### src/rtl/resim_toplayici.sv
// Purpose: 4-entry pixel FIFO whose popped pixels are summed per frame, with a count of value-17 pixels.
// Latency: push to cikis_gecerli is 1 cycle (no bypass); frame totals appear 1 cycle after the last pop.
// Backpressure: giris_hazir drops while the FIFO is full; a same-cycle pop never frees space for a push.
module resim_toplayici #(
  parameter int KARE_BOYU = 8,
  parameter int DERINLIK  = 4
) (
  input  logic       clk,
  input  logic       rst,
  input  logic       giris_gecerli,
  input  logic [4:0] filtrelenmis_resim,
  output logic       giris_hazir,
  output logic       cikis_gecerli,
  input  logic       cikis_hazir,
  output logic [4:0] cikis_veri,
  output logic [7:0] kare_toplam,
  output logic [3:0] doygun_sayac,
  output logic       kare_bitti
);

  localparam logic [2:0] DOLU       = 3'(DERINLIK);
  localparam logic [2:0] SON_INDEKS = 3'(KARE_BOYU - 1);
  localparam logic [4:0] DOYGUN_DEG = 5'd17;

  typedef enum logic {
    BEKLE = 1'b0,
    TOPLA = 1'b1
  } durum_t;

  // FIFO storage and bookkeeping
  logic [4:0] r_mem [4];
  logic [1:0] r_wr_ptr;
  logic [1:0] r_rd_ptr;
  logic [2:0] r_doluluk;

  // Frame accumulation state
  durum_t     r_durum;
  durum_t     w_sonraki_durum;
  logic [7:0] r_toplam;
  logic [3:0] r_doygun;
  logic [2:0] r_indeks;
  logic [7:0] r_kare_toplam;
  logic [3:0] r_doygun_sayac;
  logic       r_kare_bitti;

  logic       w_giris_hazir;
  logic       w_cikis_gecerli;
  logic [4:0] w_bas_veri;
  logic       w_push;
  logic       w_pop;
  logic       w_kare_son;
  logic       w_doygun;
  logic [7:0] w_yeni_toplam;
  logic [3:0] w_yeni_doygun;

  // Handshake qualifiers: ready depends only on stored occupancy, so a pop cannot make room
  assign w_giris_hazir   = (r_doluluk < DOLU);
  assign w_cikis_gecerli = (r_doluluk != 3'd0);
  assign w_push          = giris_gecerli & w_giris_hazir;
  assign w_pop           = cikis_gecerli & cikis_hazir;
  assign w_bas_veri      = w_cikis_gecerli ? r_mem[r_rd_ptr] : 5'd0;

  // Running totals including the pixel being popped this cycle
  assign w_doygun      = (w_bas_veri == DOYGUN_DEG);
  assign w_yeni_toplam = r_toplam + {3'b000, w_bas_veri};
  assign w_yeni_doygun = r_doygun + {3'b000, w_doygun};

  assign giris_hazir   = w_giris_hazir;
  assign cikis_gecerli = w_cikis_gecerli;
  assign cikis_veri    = w_bas_veri;
  assign kare_toplam   = r_kare_toplam;
  assign doygun_sayac  = r_doygun_sayac;
  assign kare_bitti    = r_kare_bitti;

  // Data array write; contents need no reset because the head is masked when empty
  always_ff @(posedge clk) begin
    if (!rst && w_push) begin
      r_mem[r_wr_ptr] <= filtrelenmis_resim;
    end
  end

  // Pointer and occupancy update; 2-bit pointers wrap naturally at depth 4
  always_ff @(posedge clk) begin
    if (rst) begin
      r_wr_ptr  <= 2'd0;
      r_rd_ptr  <= 2'd0;
      r_doluluk <= 3'd0;
    end else begin
      if (w_push) r_wr_ptr <= r_wr_ptr + 2'd1;
      if (w_pop)  r_rd_ptr <= r_rd_ptr + 2'd1;
      case ({w_push, w_pop})
        2'b10:   r_doluluk <= r_doluluk + 3'd1;
        2'b01:   r_doluluk <= r_doluluk - 3'd1;
        default: r_doluluk <= r_doluluk;
      endcase
    end
  end

  // Frame FSM state register
  always_ff @(posedge clk) begin
    if (rst) r_durum <= BEKLE;
    else     r_durum <= w_sonraki_durum;
  end

  // Frame FSM next-state: leave BEKLE on a non-final pop, return on the final pop
  always_comb begin
    w_sonraki_durum = r_durum;
    case (r_durum)
      BEKLE:   if (w_pop && !w_kare_son) w_sonraki_durum = TOPLA;
      TOPLA:   if (w_kare_son)           w_sonraki_durum = BEKLE;
      default: w_sonraki_durum = BEKLE;
    endcase
  end

  // Frame FSM outputs: in BEKLE the index is zero, so a single-pixel frame completes on every pop
  always_comb begin
    w_kare_son = 1'b0;
    case (r_durum)
      BEKLE:   w_kare_son = w_pop && (SON_INDEKS == 3'd0);
      TOPLA:   w_kare_son = w_pop && (r_indeks == SON_INDEKS);
      default: w_kare_son = 1'b0;
    endcase
  end

  // Accumulators and published frame results; results hold until the next frame completes
  always_ff @(posedge clk) begin
    if (rst) begin
      r_toplam       <= 8'd0;
      r_doygun       <= 4'd0;
      r_indeks       <= 3'd0;
      r_kare_toplam  <= 8'd0;
      r_doygun_sayac <= 4'd0;
      r_kare_bitti   <= 1'b0;
    end else begin
      r_kare_bitti <= 1'b0;
      if (w_kare_son) begin
        r_kare_toplam  <= w_yeni_toplam;
        r_doygun_sayac <= w_yeni_doygun;
        r_kare_bitti   <= 1'b1;
        r_toplam       <= 8'd0;
        r_doygun       <= 4'd0;
        r_indeks       <= 3'd0;
      end else if (w_pop) begin
        r_toplam <= w_yeni_toplam;
        r_doygun <= w_yeni_doygun;
        r_indeks <= r_indeks + 3'd1;
      end
    end
  end

endmodule

### config.mk
export PLATFORM = ihp-sg13g2
export DESIGN_NAME = resim_toplayici
export DESIGN_NICKNAME = d
export VERILOG_FILES = /design/src/rtl/resim_toplayici.sv
export SDC_FILE = /design/constraint.sdc
export NUM_CORES = 1
export LEC_CHECK = 0
export ABC_AREA = 0
export ABC_CLOCK_PERIOD_IN_PS = 1600
export BUFFER_PORTS_ARGS = -buffer_cell sg13g2_buf_2
export CORE_ASPECT_RATIO = 1.5
export CORE_MARGIN = 25
export CORE_UTILIZATION = 50
export CTS_CLUSTER_DIAMETER = 60
export DETAILED_ROUTE_END_ITERATION = 16
export GPL_ROUTABILITY_DRIVEN = 0
export PLACE_DENSITY = 0.7
export REMOVE_ABC_BUFFERS = 1
export SLEW_MARGIN = 20
export SYNTH_ARGS = -nofsm -noshare
export SYNTH_HDL_FRONTEND = slang
export SYNTH_SLANG_ARGS = --single-unit
### constraint.sdc
create_clock -name clk -period 1.6 [get_ports clk]
set_input_delay 0.08 -clock clk [delete_from_list [all_inputs] [get_ports clk]]
set_output_delay 0.08 -clock clk [all_outputs]
set_load 0.1 [all_outputs]
Yosys cells after proc, flatten, opt, wreduce, memory -nomap -nowiden
Memory sizes are Yosys's and may differ from the RTL's. A register that Yosys moved wholly into a read port is not among the register bits.
Index checks and enable logic that the tools add are counted.
Word-level totals
  register bits after elaboration: 36
  RAM bits: 20
  input bits: 9
  logic and storage cells: 45
  memories: 1
Cells by class
  add/sub/neg operators: 7
  order comparisons: 1
  equal/unequal tests: 4
  multiplexer cells: 11
  bitwise gates (word level): 3
  reductions and logical operators: 8
Memory list
  r_mem: words 4, width 5, read ports 1, clocked after Yosys merged registers in 1, write ports 1, line 31  | logic [4:0] r_mem [4];
Operators with widths (count)
  $add A8 B5 Y8: 1
  $add A3 B1 Y3 const B: 2
  $pmux W3 S2: 1
  $eq A5 B5 Y1 const B: 1
  $mux W1: 5
  $mux W5: 1
  $add A2 B1 Y2 const B: 2
  $add A4 B1 Y4: 1
  $mux W2: 2
  $pmux W1 S2: 2
  $eq A3 B3 Y1 const B: 1
  $logic_and A1 B1 Y1: 3
  $lt A3 B3 Y1 const B: 1
  $reduce_bool A3 Y1: 1
  $sub A3 B1 Y3 const B: 1
  $and A1 B1 Y1: 2
  $eq A2 B1 Y1 const B: 1
  $eq A2 B2 Y1 const B: 1
  $logic_not A1 Y1: 2
  $reduce_bool A2 Y1: 1
  $reduce_or A2 Y1: 1
  $not A1 Y1: 1

Longest topological paths before layout
Gate-level depths: netlist of run 1.
  depth after elaboration: 8
  depth in mapped cells: 10
  gate-level depth less buffers: 8

Least setup slack after synthesis of run 1
No wires, ideal clock.
  kind: flip-flop to flip-flop
  from: reg (tool-made name)
  to: reg r_kare_toplam[1] (netlist: kare_toplam[1])
  setup time: 126 ps
  arrival time: 1728 ps
  data required time: 1474 ps
  setup slack: -255 ps
  cell stages (with the launch flop): 9
  period minus slack after synthesis: 1855 ps
  cell sequence: dfrbpq_1 -> buf_16 -> mux4_1 -> inv_1 -> nor2_1 -> xnor2_1 -> xnor2_1 -> nand2_1 -> a21oi_1
RTL lines
  end signal, assigned: line 137  | r_kare_toplam <= w_yeni_toplam;
  end, declared: line 42  | logic [7:0] r_kare_toplam;

==> results of run 1 <==
## through the flow
step,power (mW),cells,cell area (µm²)
after CTS,4.35,446,6970
final,4.34,448,6990
after global placement,3.13,417,6450
after floorplan,2.92,361,5960
after global routing,4.54,448,6990
after detailed placement,3.15,417,6450
## kinds of logic (layout without fill, tap and decap cells)
| kind of cell | Yosys count | in the layout | share of synthesized area [%] |
|---|---|---|---|
| muxes | 29 | 29 | 10.9 |
| AOI/OAI and AO/OA | 57 | 57 | 9.75 |
| other | 1 | 58 | 0.127 |
| DFF | 58 | 58 | 49.6 |
| xor gates and xnor gates | 30 | 30 | 7.60 |
| buffers and inverters | 29 | 101 | 4.56 |
| and+or+nand+nor | 115 | 115 | 17.4 |
## per-layer routing
layer	vias up	part of all wire, %	global-route usage (%)
Metal2	1091	57	16.8
Metal1	1354	-	-
Metal4	0	5.5	0.144
Metal3	65	37	7.56
Metal5	-	0	0
## flip-flops by register name (all words and copies together), names as in the netlist, named ones only
register      count
doygun_sayac      4
kare_toplam       8
r_mem            20
r_doygun          4
r_wr_ptr          2
r_durum           1
r_indeks          3
kare_bitti        1
r_toplam          8
r_rd_ptr          2
r_doluluk         3
## worst max-delay path by stage
stage / start / endpoint / depth (start not counted)
global route: register / r_toplam[3]$_SDFFE_PP0P_ / 7
global placement: register / r_toplam[7]$_SDFFE_PP0P_ / 8
finish: register / r_toplam[3]$_SDFFE_PP0P_ / 7
CTS: register / r_toplam[3]$_SDFFE_PP0P_ / 7
detailed placement: register / r_toplam[3]$_SDFFE_PP0P_ / 7
floorplan: register / kare_toplam[1]$_SDFFE_PP0P_ / 7
## worst reg2reg max path, stage delays in order (launching register included)
cell and delay [ps]:
dfrbpq_1 290, mux2_1 220, a221oi_1 220, nor4_1 100
a221oi_1 160, xnor2_1 120, or3_1 140, a21oi_1 70
## timing repair
item | in CTS | in global routing
endpoints found under the setup margin | 0 | 9
hold endpoints to repair | 22 | 0
gates resized for setup | 0 | 1
setup buffers | 0 | 2
hold buffers | 6 | 0
## power groups by stage
stage	Combinational [mW]	Sequential (mW)	Clock, mW
after floorplan	0.615	2.31	0
after global placement	0.802	2.33	0
after detailed placement	0.813	2.33	0
after CTS	0.827	2.32	1.21
after global routing	0.918	2.33	1.29
final	0.836	2.31	1.19
## layout make-up
type	count	area [µm²]	share of cell area, %
inverters	14	78.0	1.12
tie cells	58	421	6.02
repair buffers	64	606	8.67
multi-input cells	231	2620	37.5
flip-flops and latches	58	2840	40.7
clock buffers	17	392	5.61
clock inverters	6	32.7	0.467
## placed cells by master, fill, tap and decap left out, drive strengths merged, types with 4 or more instances in the layout
| master | count |
|---|---|
| a21o | 4 |
| nand4 | 6 |
| a21oi | 23 |
| dfrbpq | 58 |
| dlygate4sd3 | 6 |
| nor3 | 5 |
| xnor2 | 20 |
| nand2b | 5 |
| buf | 75 |
| tiehi | 58 |
| mux2 | 24 |
| a22oi | 6 |
| mux4 | 5 |
| xor2 | 10 |
| nor4 | 7 |
| nand2 | 24 |
| o21ai | 21 |
| nand3 | 6 |
| nor2 | 41 |
| and2 | 7 |
| inv | 20 |
==> results.txt, run 1 <==
----------------------------------------------------
[Timing]
  Relative slew margins ... 91.0%
  Number of endpoints with negative hold slack in the final report ... 0
  Maximum clock skew at final layout ... 6.62 ps
  Setup TNS ... 0 ps
  Unrepaired setup endpoints after global routing ... no
  Final count of pins violating max slew ... 0
  Worst hold margin ... around 54 ps
  Achievable frequency ... approximately 700 MHz
  Worst path setup slack after routing ... around 130 ps
  Max-fanout violation count ... 1
  Final critical-path share of the clock period ... approximately nine tenths
  Minimum period implied by the final worst setup slack ... 1470 ps
  Final count of negative-setup-slack endpoints ... 0
  Pin slew with the least headroom to its limit ... about 230 ps

[Detailed routing]
  DRC violations left ... 0
  Total Routed Length ... 9.99 mm
  Vias per std cell ... ~5.6
  Wire length per cell after detailed routing ... between 20 and 25 µm
  Drt pass-1 iters ... 4
  Post-route ant nets ... 0
  Metal2 Routed Length ... 5.74 mm
  Initial DRC count ... 184
  Routed length on Metal4 ... 546 µm
  Vias ... approximately 2,500
  Length of routed Metal3 wiring ... approximately 3.7 mm

[Setup path]
  Class of the most critical setup path ... reg -> reg
  Worst path bufs/invs ... 0
  Cell repeated most along the worst path ... a221oi_1
  Largest delay share family, worst path ... compound AO/OA/AOI/OAI gates
  R2R Path End ... r_toplam[3]$_SDFFE_PP0P_
  Slowest cell on the critical path ... dfrbpq_1
  Crit path required time ... about 1800 ps
  Worst reg2reg setup slack ... 130 ps
  Nature of the critical path endpoint ... register
  Highest cell delay on the worst timing path ... about 290 ps
  Crit path cell chain ... mux2_1 -> a221oi_1 -> nor4_1 -> a221oi_1 -> xnor2_1 -> or3_1 -> a21oi_1
  Arrival @ worst endpoint ... 1670 ps
  Critical Path Fanout Max ... 7
  Startpoint class of the critical path ... register
  R2R cell count ... 7

[Logic synthesis]
  Post-synthesis cell count ... 319
  Yosys reg bits ... 58
  Number of synthesis warnings ... 1
  Synthesized area ... 5730 µm²
  Count of distinct cell types in the synthesized netlist ... 34
  Dominant cell by count in the synthesized netlist ... dfrbpq_1
  Main area contributors after synthesis ... dfrbpq_1, mux2_1, xnor2_1, nor2_1, a21oi_1
  Proportion of synthesized chip area in sequential cells ... between 40% and 50%
  Yosys top cell area share ... 49.6%
  Average cell area after synthesis ... ~18 µm²
  Main synth FF type ... dfrbpq_1
  Post-synthesis cell type with the largest combined area ... dfrbpq_1
  Synth cell count leaders ... dfrbpq_1, nor2_1, mux2_1, nand2_1, a21oi_1

[Global routing]
  Number of global-route vias before repair ... ~2,600
  First-pass GRT wire length ... 16.4 mm
  Pin count of the biggest net entering global routing ... 17
  Aggregate global-route resource usage ... roughly 5.8%
  Antenna violations before repair ... 0
  Overflow left after global routing ... 0

[Finish]
  Post-layout nets ... 453
  Antenna fix cells ... 0
  Fill cell count ... 602
  Final core utilization ... 62.6%
  Share of final-layout standard cells stronger than drive strength 1 ... between 10% and 20%
  Layout overhead on the synthesized area ... 22.0%

[Power and ir drop]
  Power density of the placed cells ... about 620 nW/µm²
  Internal power ... around 3.3 mW
  Static leakage power ... approximately 300 nW
  Net Sw Power ... 1.02 mW
  Maximum VDD drop ... roughly 5.8 mV
  Flop pwr share ... around 53%
  Clock network fraction of design power ... a little over a quarter
  Switching part of the total power ... a little under a quarter
  Combinational Power Share ... 19.3%

[Outcome]
  Failing checks ... max-fanout violations
  Status ... finished with violations

[Floorplanning]
  Die X-Extent ... 137 µm
  Die outline area ... approximately 25,000 µm²
  Floorplan Core Area ... about 11,000 µm²
  Number of well-tap cells placed ... 0
  Number of rows created at floorplan ... 34
  Number of top-level pins ... 29
  Overall die height ... ~180 µm
  Starting density of the core ... between 50% and 60%

[Clock tree]
  Root Buffer ... buf_4
  Number of buffers on the longest clock path ... 2
  Number of clock sinks ... between 50 and 60
  Clock input transition at the sequential cells of the worst setup and hold paths ... around 30 ps
  CTS HTree Levels ... 4
  Number of clock buffers inserted by TritonCTS ... 17
  TritonCTS clock tree ... built
  Clock latency of the later-clocked register in the worst-skew pair ... approximately 330 ps

[Worst hold path]
  Type of the worst min-delay path ... in -> reg
  Startpoint of the tightest hold check path ... giris_gecerli
  End of the worst hold path ... r_doluluk[2]$_SDFFE_PP0P_
  Number of cells traversed by the worst hold path ... 5

[Flow run]
  Number of max-capacitance violations reported ... 0

[Place]
  HPWL after detailed placement ... just under 8 mm
  Number of port buffers ... 28
  DP Worst Slack ... roughly 60 ps

----------------------------------------------------
Note: power is estimated with default switching activity, not from simulation.
==> inputs of run 2 (changes only) <==
--- a/config.mk
+++ b/config.mk
@@ -6,7 +6,7 @@
 export NUM_CORES = 1
 export LEC_CHECK = 0
 export ABC_AREA = 0
-export ABC_CLOCK_PERIOD_IN_PS = 1600
+export ABC_CLOCK_PERIOD_IN_PS = 1750
 export BUFFER_PORTS_ARGS = -buffer_cell sg13g2_buf_2
 export CORE_ASPECT_RATIO = 1.5
 export CORE_MARGIN = 25
==> constraint.sdc (replaced) <==
create_clock -name clk -period 1.75 [get_ports clk]
set_input_delay 0.0875 -clock clk [delete_from_list [all_inputs] [get_ports clk]]
set_output_delay 0.0875 -clock clk [all_outputs]
set_load 0.1 [all_outputs]
==> run 2 against run 1 <==
The flow still finishes with violations (max-fanout violations). Sequential share of layout area rose by 0.49 points. Combinational power decreased by 12%. Global-route usage fell by 0.26 points. Critical endpoint unchanged.
==> results.txt, run 2 (synthesis gave the netlist of run 1 again) <==
----------------------------------------------------
[Timing]
  Setup TNS ... 0 ps (unchanged)
  Minimum period implied by the final worst setup slack ... 1530 ps (+59.1 ps)
  Number of endpoints with negative hold slack in the final report ... 0 (unchanged)
  Unrepaired setup endpoints after global routing ... no
  Max-fanout violation count ... 1 (unchanged)
  Achievable frequency ... 655 MHz (-3.9%)
  Final count of pins violating max slew ... 0 (unchanged)
  Final count of negative-setup-slack endpoints ... 0 (unchanged)
  Maximum clock skew at final layout ... 4.35 ps (-2.27 ps)
  Pin slew with the least headroom to its limit ... 289 ps (+64.0 ps)
  Final critical-path share of the clock period ... 87.2% (-4.5 points)
  Relative slew margins ... 88.5% (-2.6 points)

[Detailed routing]
  DRC violations left ... 0 (unchanged)
  Length of routed Metal3 wiring ... 3.54 mm (-4.5%)
  Routed length on Metal4 ... 564 µm (+3.3%)
  Total Routed Length ... 9.83 mm (-1.7%)
  Vias ... 2,466 (-1.8%)
  Wire length per cell after detailed routing ... 22.3 µm (-0.12%)
  Initial DRC count ... 113 (-39%)
  Post-route ant nets ... 0 (unchanged)
  Metal2 Routed Length ... 5.71 mm (-0.57%)
  Vias per std cell ... 5.59 (-0.19%)
  Drt pass-1 iters ... 4 (unchanged)

[Setup path]
  Crit path required time ... 1950 ps (+150 ps)
  Slowest cell on the critical path ... mux4_1
  Critical Path Fanout Max ... 7 (unchanged)
  Nature of the critical path endpoint ... register
  Class of the most critical setup path ... reg -> reg
  Highest cell delay on the worst timing path ... 340 ps (+50 ps)
  Crit path cell chain ... mux4_1 -> nand2_1 -> inv_1 -> a221oi_1 -> xnor2_1 -> or3_1 -> a21oi_1
  Startpoint class of the critical path ... register
  Arrival @ worst endpoint ... 1720 ps (+50 ps)

[Clock tree]
  Number of clock sinks ... 58 (unchanged)
  TritonCTS clock tree ... built
  Number of buffers on the longest clock path ... 2 (unchanged)
  Number of clock buffers inserted by TritonCTS ... 17 (unchanged)
  Root Buffer ... buf_4
  Clock input transition at the sequential cells of the worst setup and hold paths ... 30 ps (about the same)
  CTS HTree Levels ... 4 (unchanged)
  Clock latency of the later-clocked register in the worst-skew pair ... 320 ps (about the same)

[Place]
  Total cell area at the placement stage ... 6370 µm² (-1.3%)
  HPWL after detailed placement ... 7.73 mm (-1.1%)
  Number of port buffers ... 28 (unchanged)
  Cell total after placement ... 410 (-1.7%)

[Power and ir drop]
  Power density of the placed cells ... 570 nW/µm² (-8.1%)
  Maximum VDD drop ... 7.09 mV (+22%)
  Static leakage power ... 299 nW (+2.0%)
  Pwr Total ... 3.94 mW (-9.2%)

[Finish]
  Post-layout nets ... 446 (-1.5%)
  Top register by number of flip-flops ... r_mem
  Final non-filler cell total ... 441 (-1.6%)
  Final instance area ... 6910 µm² (-1.2%)
  Layout overhead on the synthesized area ... 20.6%
  Commonest cells after routing, fill and taps aside ... tiehi, dfrbpq_1, nor2_1, buf_2
  Max FFs per register ... 20 (unchanged)
  Leading cell type in the layout, fill and taps excluded ... tiehi
  Antenna fix cells ... 0 (unchanged)
  Share of final-layout standard cells stronger than drive strength 1 ... 12.0% (-0.26 points)

[Floorplanning]
  Number of top-level pins ... 29 (unchanged)
  Die outline area ... 24,900 µm² (unchanged)
  Starting density of the core ... 51.3% (unchanged)
  Number of well-tap cells placed ... 0 (unchanged)
  Die X-Extent ... 137 µm (unchanged)
  Number of rows created at floorplan ... 34 (unchanged)
  Floorplan Core Area ... 11,200 µm² (unchanged)
  Overall die height ... 181 µm (unchanged)

[Global routing]
  Pin count of the biggest net entering global routing ... 17 (unchanged)
  Number of global-route vias before repair ... 2,523 (-1.8%)
  Antenna violations before repair ... 0 (unchanged)
  Overflow left after global routing ... 0 (unchanged)
  First-pass GRT wire length ... 15.8 mm (-3.6%)
  Aggregate global-route resource usage ... 5.58% (-0.26 points)

[Worst hold path]
  Type of the worst min-delay path ... in -> reg

[Flow run]
  Number of max-capacitance violations reported ... 0 (unchanged)

[Outcome]
  Failing checks ... max-fanout violations
  Status ... finished with violations

----------------------------------------------------
## run 2: cell count changes in the layout (fill, tap and decap cells not counted), sizes merged
cell / before / now
buf: 75 / 68
## run 2: layout make-up
cell class,count,area (µm²)
fill,593,4260
sequential,58,2840
multi-input combinational,231,2620
timing repair buffer,57,523
tie,58,421
clock buffer,17,392
inverter,14,78.0
clock inverter,6,32.7
## run 2: path summary, 6_finish.rpt
path | start | to | slack (ps) | depth (start not counted)
setup / recovery | register | r_toplam[3]$_SDFFE_PP0P_ | 220 | 7
hold / removal | giris_gecerli | r_doluluk[2]$_SDFFE_PP0P_ | 90 | 5
setup reg to reg | register | r_toplam[3]$_SDFFE_PP0P_ | 220 | 7
hold reg to reg | r_durum$_SDFF_PP0_ | r_durum$_SDFF_PP0_ | 290 | 2
## run 2: power by group
part	switching (mW)	total, mW	internal [mW]
Clock	0.381	1.08	0.696
Sequential	0.0960	2.12	2.03
Combinational	0.443	0.739	0.296
Total	0.920	3.94	3.02
## run 2: layer usage
| layer | up-vias | GRT usage [%] | share of wire [%] |
|---|---|---|---|
| Metal5 | - | 0 | 0.12 |
| Metal4 | 2 | 0.557 | 5.7 |
| Metal2 | 1060 | 14.9 | 58 |
| Metal1 | 1343 | - | - |
| Metal3 | 61 | 7.73 | 36 |
## run 2: timing repair
item,4_1_cts,5_1_grt
resized for setup,0,1
hold buffers,6,0
hold endpoints to repair,27,0
setup buffers,0,2
endpoints found under the setup margin,0,1
## run 2: critical path, delay by kind of cell, from the launching register on
| family | cells | cell delay [ps] |
|---|---|---|
| XOR/XNOR | 1 | 140 |
| AND/OR/NAND/NOR | 2 | 230 |
| AO/OA/AOI/OAI | 2 | 360 |
| multiplexers | 1 | 340 |
| buffers and inverters | 1 | 50 |
| flip-flops | 1 | 270 |
## run 2: metrics by stage
step	utilization, %	hold slack, ps	setup WS (ps)
2_1_floorplan	-	140	-174
3_3_place_gp	57.0	271	170
3_5_place_dp	57.0	274	105
4_1_cts	61.7	67.8	97.7
5_1_grt	61.9	88.5	92.1
6_report	61.9	89.5	224
==> inputs of run 3 (changes only) <==
--- a/config.mk
+++ b/config.mk
@@ -9,7 +9,7 @@
 export ABC_CLOCK_PERIOD_IN_PS = 1750
 export BUFFER_PORTS_ARGS = -buffer_cell sg13g2_buf_2
 export CORE_ASPECT_RATIO = 1.5
-export CORE_MARGIN = 25
+export CORE_MARGIN = 20
 export CORE_UTILIZATION = 50
 export CTS_CLUSTER_DIAMETER = 60
 export DETAILED_ROUTE_END_ITERATION = 16
==> run 3 against run 2 <==
The run still ends with max-fanout violations unresolved. Power increased by 0.27%. First-iteration DRC count increased by 27%. Cell count rose by 0.23%. Design area increased by 0.18%. Die area decreased by 12%. Utilization grew 2.0 points. Wire length is 0.30% higher. Clock skew grew 2.6 ps. Via count increased by 1.5%. Non-clock buffer count grew 1. Fmax down 6.3%. Clock power about the same. Critical path type unchanged.
==> results.txt, run 3 (synthesis gave the netlist of run 1 again) <==
----------------------------------------------------
[Outcome]
  Status ... finished with violations
  Failing checks ... max-fanout violations

[Setup path]
  Critical Path Fanout Max ... 7 (unchanged)
  Startpoint class of the critical path ... register
  Arrival @ worst endpoint ... 1820 ps (+100 ps)
  Nature of the critical path endpoint ... register
  Crit path required time ... 1940 ps (about the same)
  Class of the most critical setup path ... reg -> reg

[Timing]
  Number of endpoints with negative hold slack in the final report ... 0 (unchanged)
  Final count of negative-setup-slack endpoints ... 0 (unchanged)
  Relative slew margins ... 88.7% (+0.24 points)
  Maximum clock skew at final layout ... 6.94 ps (+2.59 ps)
  Max-fanout violation count ... 1 (unchanged)
  Final count of pins violating max slew ... 0 (unchanged)
  Achievable frequency ... 614 MHz (-6.3%)
  Unrepaired setup endpoints after global routing ... no
  Minimum period implied by the final worst setup slack ... 1630 ps (+103 ps)
  Pin slew with the least headroom to its limit ... 283 ps (-5.90 ps)
  Final critical-path share of the clock period ... 93.1% (+5.9 points)

[Floorplanning]
  Die X-Extent ... 127 µm (-7.3%)
  Floorplan Core Area ... 10,800 µm² (-2.9%)
  Die outline area ... 21,800 µm² (-12%)
  Number of rows created at floorplan ... 33 (-2.9%)
  Overall die height ... 171 µm (-5.5%)
  Number of top-level pins ... 29 (unchanged)
  Number of well-tap cells placed ... 0 (unchanged)
  Starting density of the core ... 52.9% (+1.6 points)

[Clock tree]
  TritonCTS clock tree ... built
  Number of buffers on the longest clock path ... 2 (unchanged)
  Clock input transition at the sequential cells of the worst setup and hold paths ... 30 ps (about the same)
  Quantity of gates resized following cts ... 0 (unchanged)
  Root Buffer ... buf_4
  Number of clock buffers inserted by TritonCTS ... 17 (unchanged)
  Number of clock sinks ... 58 (unchanged)
  Clock latency of the later-clocked register in the worst-skew pair ... 330 ps (about the same)
  CTS HTree Levels ... 4 (unchanged)

[Power and ir drop]
  Switching part of the total power ... 23.7% (+0.34 points)
  Flop pwr share ... 53.8% (about the same)
  Clock network fraction of design power ... 27.5% (about the same)
  Pwr Total ... 3.95 mW (+0.27%)
  Power density of the placed cells ... 571 nW/µm² (about the same)
  Combinational Power Share ... 18.7% (about the same)
  Net Sw Power ... 0.936 mW (+1.7%)
  Static leakage power ... 277 nW (-7.3%)
  Internal power ... 3.01 mW (-0.18%)
  Maximum VDD drop ... 5.06 mV (-29%)

[Detailed routing]
  Drt pass-1 iters ... 4 (unchanged)
  Initial DRC count ... 144 (+27%)
  Vias ... 2,504 (+1.5%)
  Post-route ant nets ... 0 (unchanged)
  Total Routed Length ... 9.85 mm (+0.30%)
  Wire length per cell after detailed routing ... 22.3 µm (about the same)
  DRC violations left ... 0 (unchanged)
  Vias per std cell ... 5.67 (+1.3%)

[Flow run]
  Number of max-capacitance violations reported ... 0 (unchanged)

[Finish]
  Final non-filler cell total ... 442 (+0.23%)
  Antenna fix cells ... 0 (unchanged)
  Top register by number of flip-flops ... r_mem
  Share of final-layout standard cells stronger than drive strength 1 ... 12.0% (-0.027 points)
  Layout overhead on the synthesized area ... 20.8%
  Commonest cells after routing, fill and taps aside ... dfrbpq_1, tiehi, nor2_1, buf_2
  Post-layout nets ... 447 (+0.22%)
  Max FFs per register ... 20 (unchanged)

[Place]
  Number of port buffers ... 28 (unchanged)
  HPWL after detailed placement ... 7.63 mm (-1.2%)
  Cell total after placement ... 411 (+0.24%)

[Global routing]
  Pin count of the biggest net entering global routing ... 17 (unchanged)
  Overflow left after global routing ... 0 (unchanged)
  Number of global-route vias before repair ... 2,584 (+2.4%)
  Antenna violations before repair ... 0 (unchanged)
  First-pass GRT wire length ... 15.9 mm (+0.87%)
  Aggregate global-route resource usage ... 6.68% (+1.1 points)

[Worst hold path]
  Type of the worst min-delay path ... in -> reg

----------------------------------------------------
-- run 3: cell types whose count changed in the layout (fill, tap and decap cells not counted) --
| cell | change |
|---|---|
| dfrbpq_1 | +1 |
| dfrbpq_2 | -1 |
| buf_4 | +1 |
-- run 3: power groups by stage --
stage / logic (mW) / clock network (mW) / registers, mW
after floorplan: 0.562 / 0 / 2.11
after global placement: 0.712 / 0 / 2.14
after detailed placement: 0.723 / 0 / 2.14
after CTS: 0.734 / 1.12 / 2.13
after global routing: 0.798 / 1.17 / 2.14
final: 0.738 / 1.09 / 2.13
-- run 3: routing by layer --
layer,GRT usage (%),routed length [µm],up-vias
Metal4,0.671,506,0
Metal2,18.1,5710,1106
Metal5,0,0,-
Metal3,9.08,3640,60
Metal1,-,-,1338
-- run 3: path summary, 6_finish.rpt --
path,from,to,slack (ps),depth (start not counted)
hold reg to reg,kare_toplam[1]$_SDFFE_PP0P_,kare_toplam[1]$_SDFFE_PP0P_,300,2
setup reg to reg,register,r_toplam[3]$_SDFFE_PP0P_,120,8
hold / removal,giris_gecerli,r_doluluk[2]$_SDFFE_PP0P_,70,5
setup / recovery,register,r_toplam[3]$_SDFFE_PP0P_,120,8
-- run 3: worst max-delay path: stages, from the launching register on --
cell and delay (ps):
dfrbpq_1 350, mux4_1 350, a221oi_1 160, nor4_1 90
a221oi_1 110, buf_2 130, xnor2_1 90, or3_1 140
a21oi_1 80
-- run 3: what timing repair did --
item,CTS,global route
setup buffers,0,2
endpoints found under the setup margin,0,1
hold buffers,6,0
hold endpoints to repair,22,0
-- run 3: area by class of cell --
cell class | instances | area, µm²
clock buffers | 17 | 392
clock inverters | 6 | 32.7
fillers | 568 | 3920
inverters | 14 | 78.0
multi-input cells | 231 | 2620
flip-flops and latches | 58 | 2840
tie cells | 58 | 421
repair buffers | 58 | 537
-- run 3: per-stage QoR --
stage	setup slack (ps)	utilization [%]	TNS [ps]	hold WS (ps)	area, µm²
3_3_place_gp	151	58.9	0	260	6380
2_1_floorplan	-174	-	-836	140	5960
6_report	121	63.9	0	68.7	6920
3_5_place_dp	83.5	58.9	0	263	6380
5_1_grt	38.3	63.9	0	59.2	6920
4_1_cts	69.3	63.7	0	44.6	6900
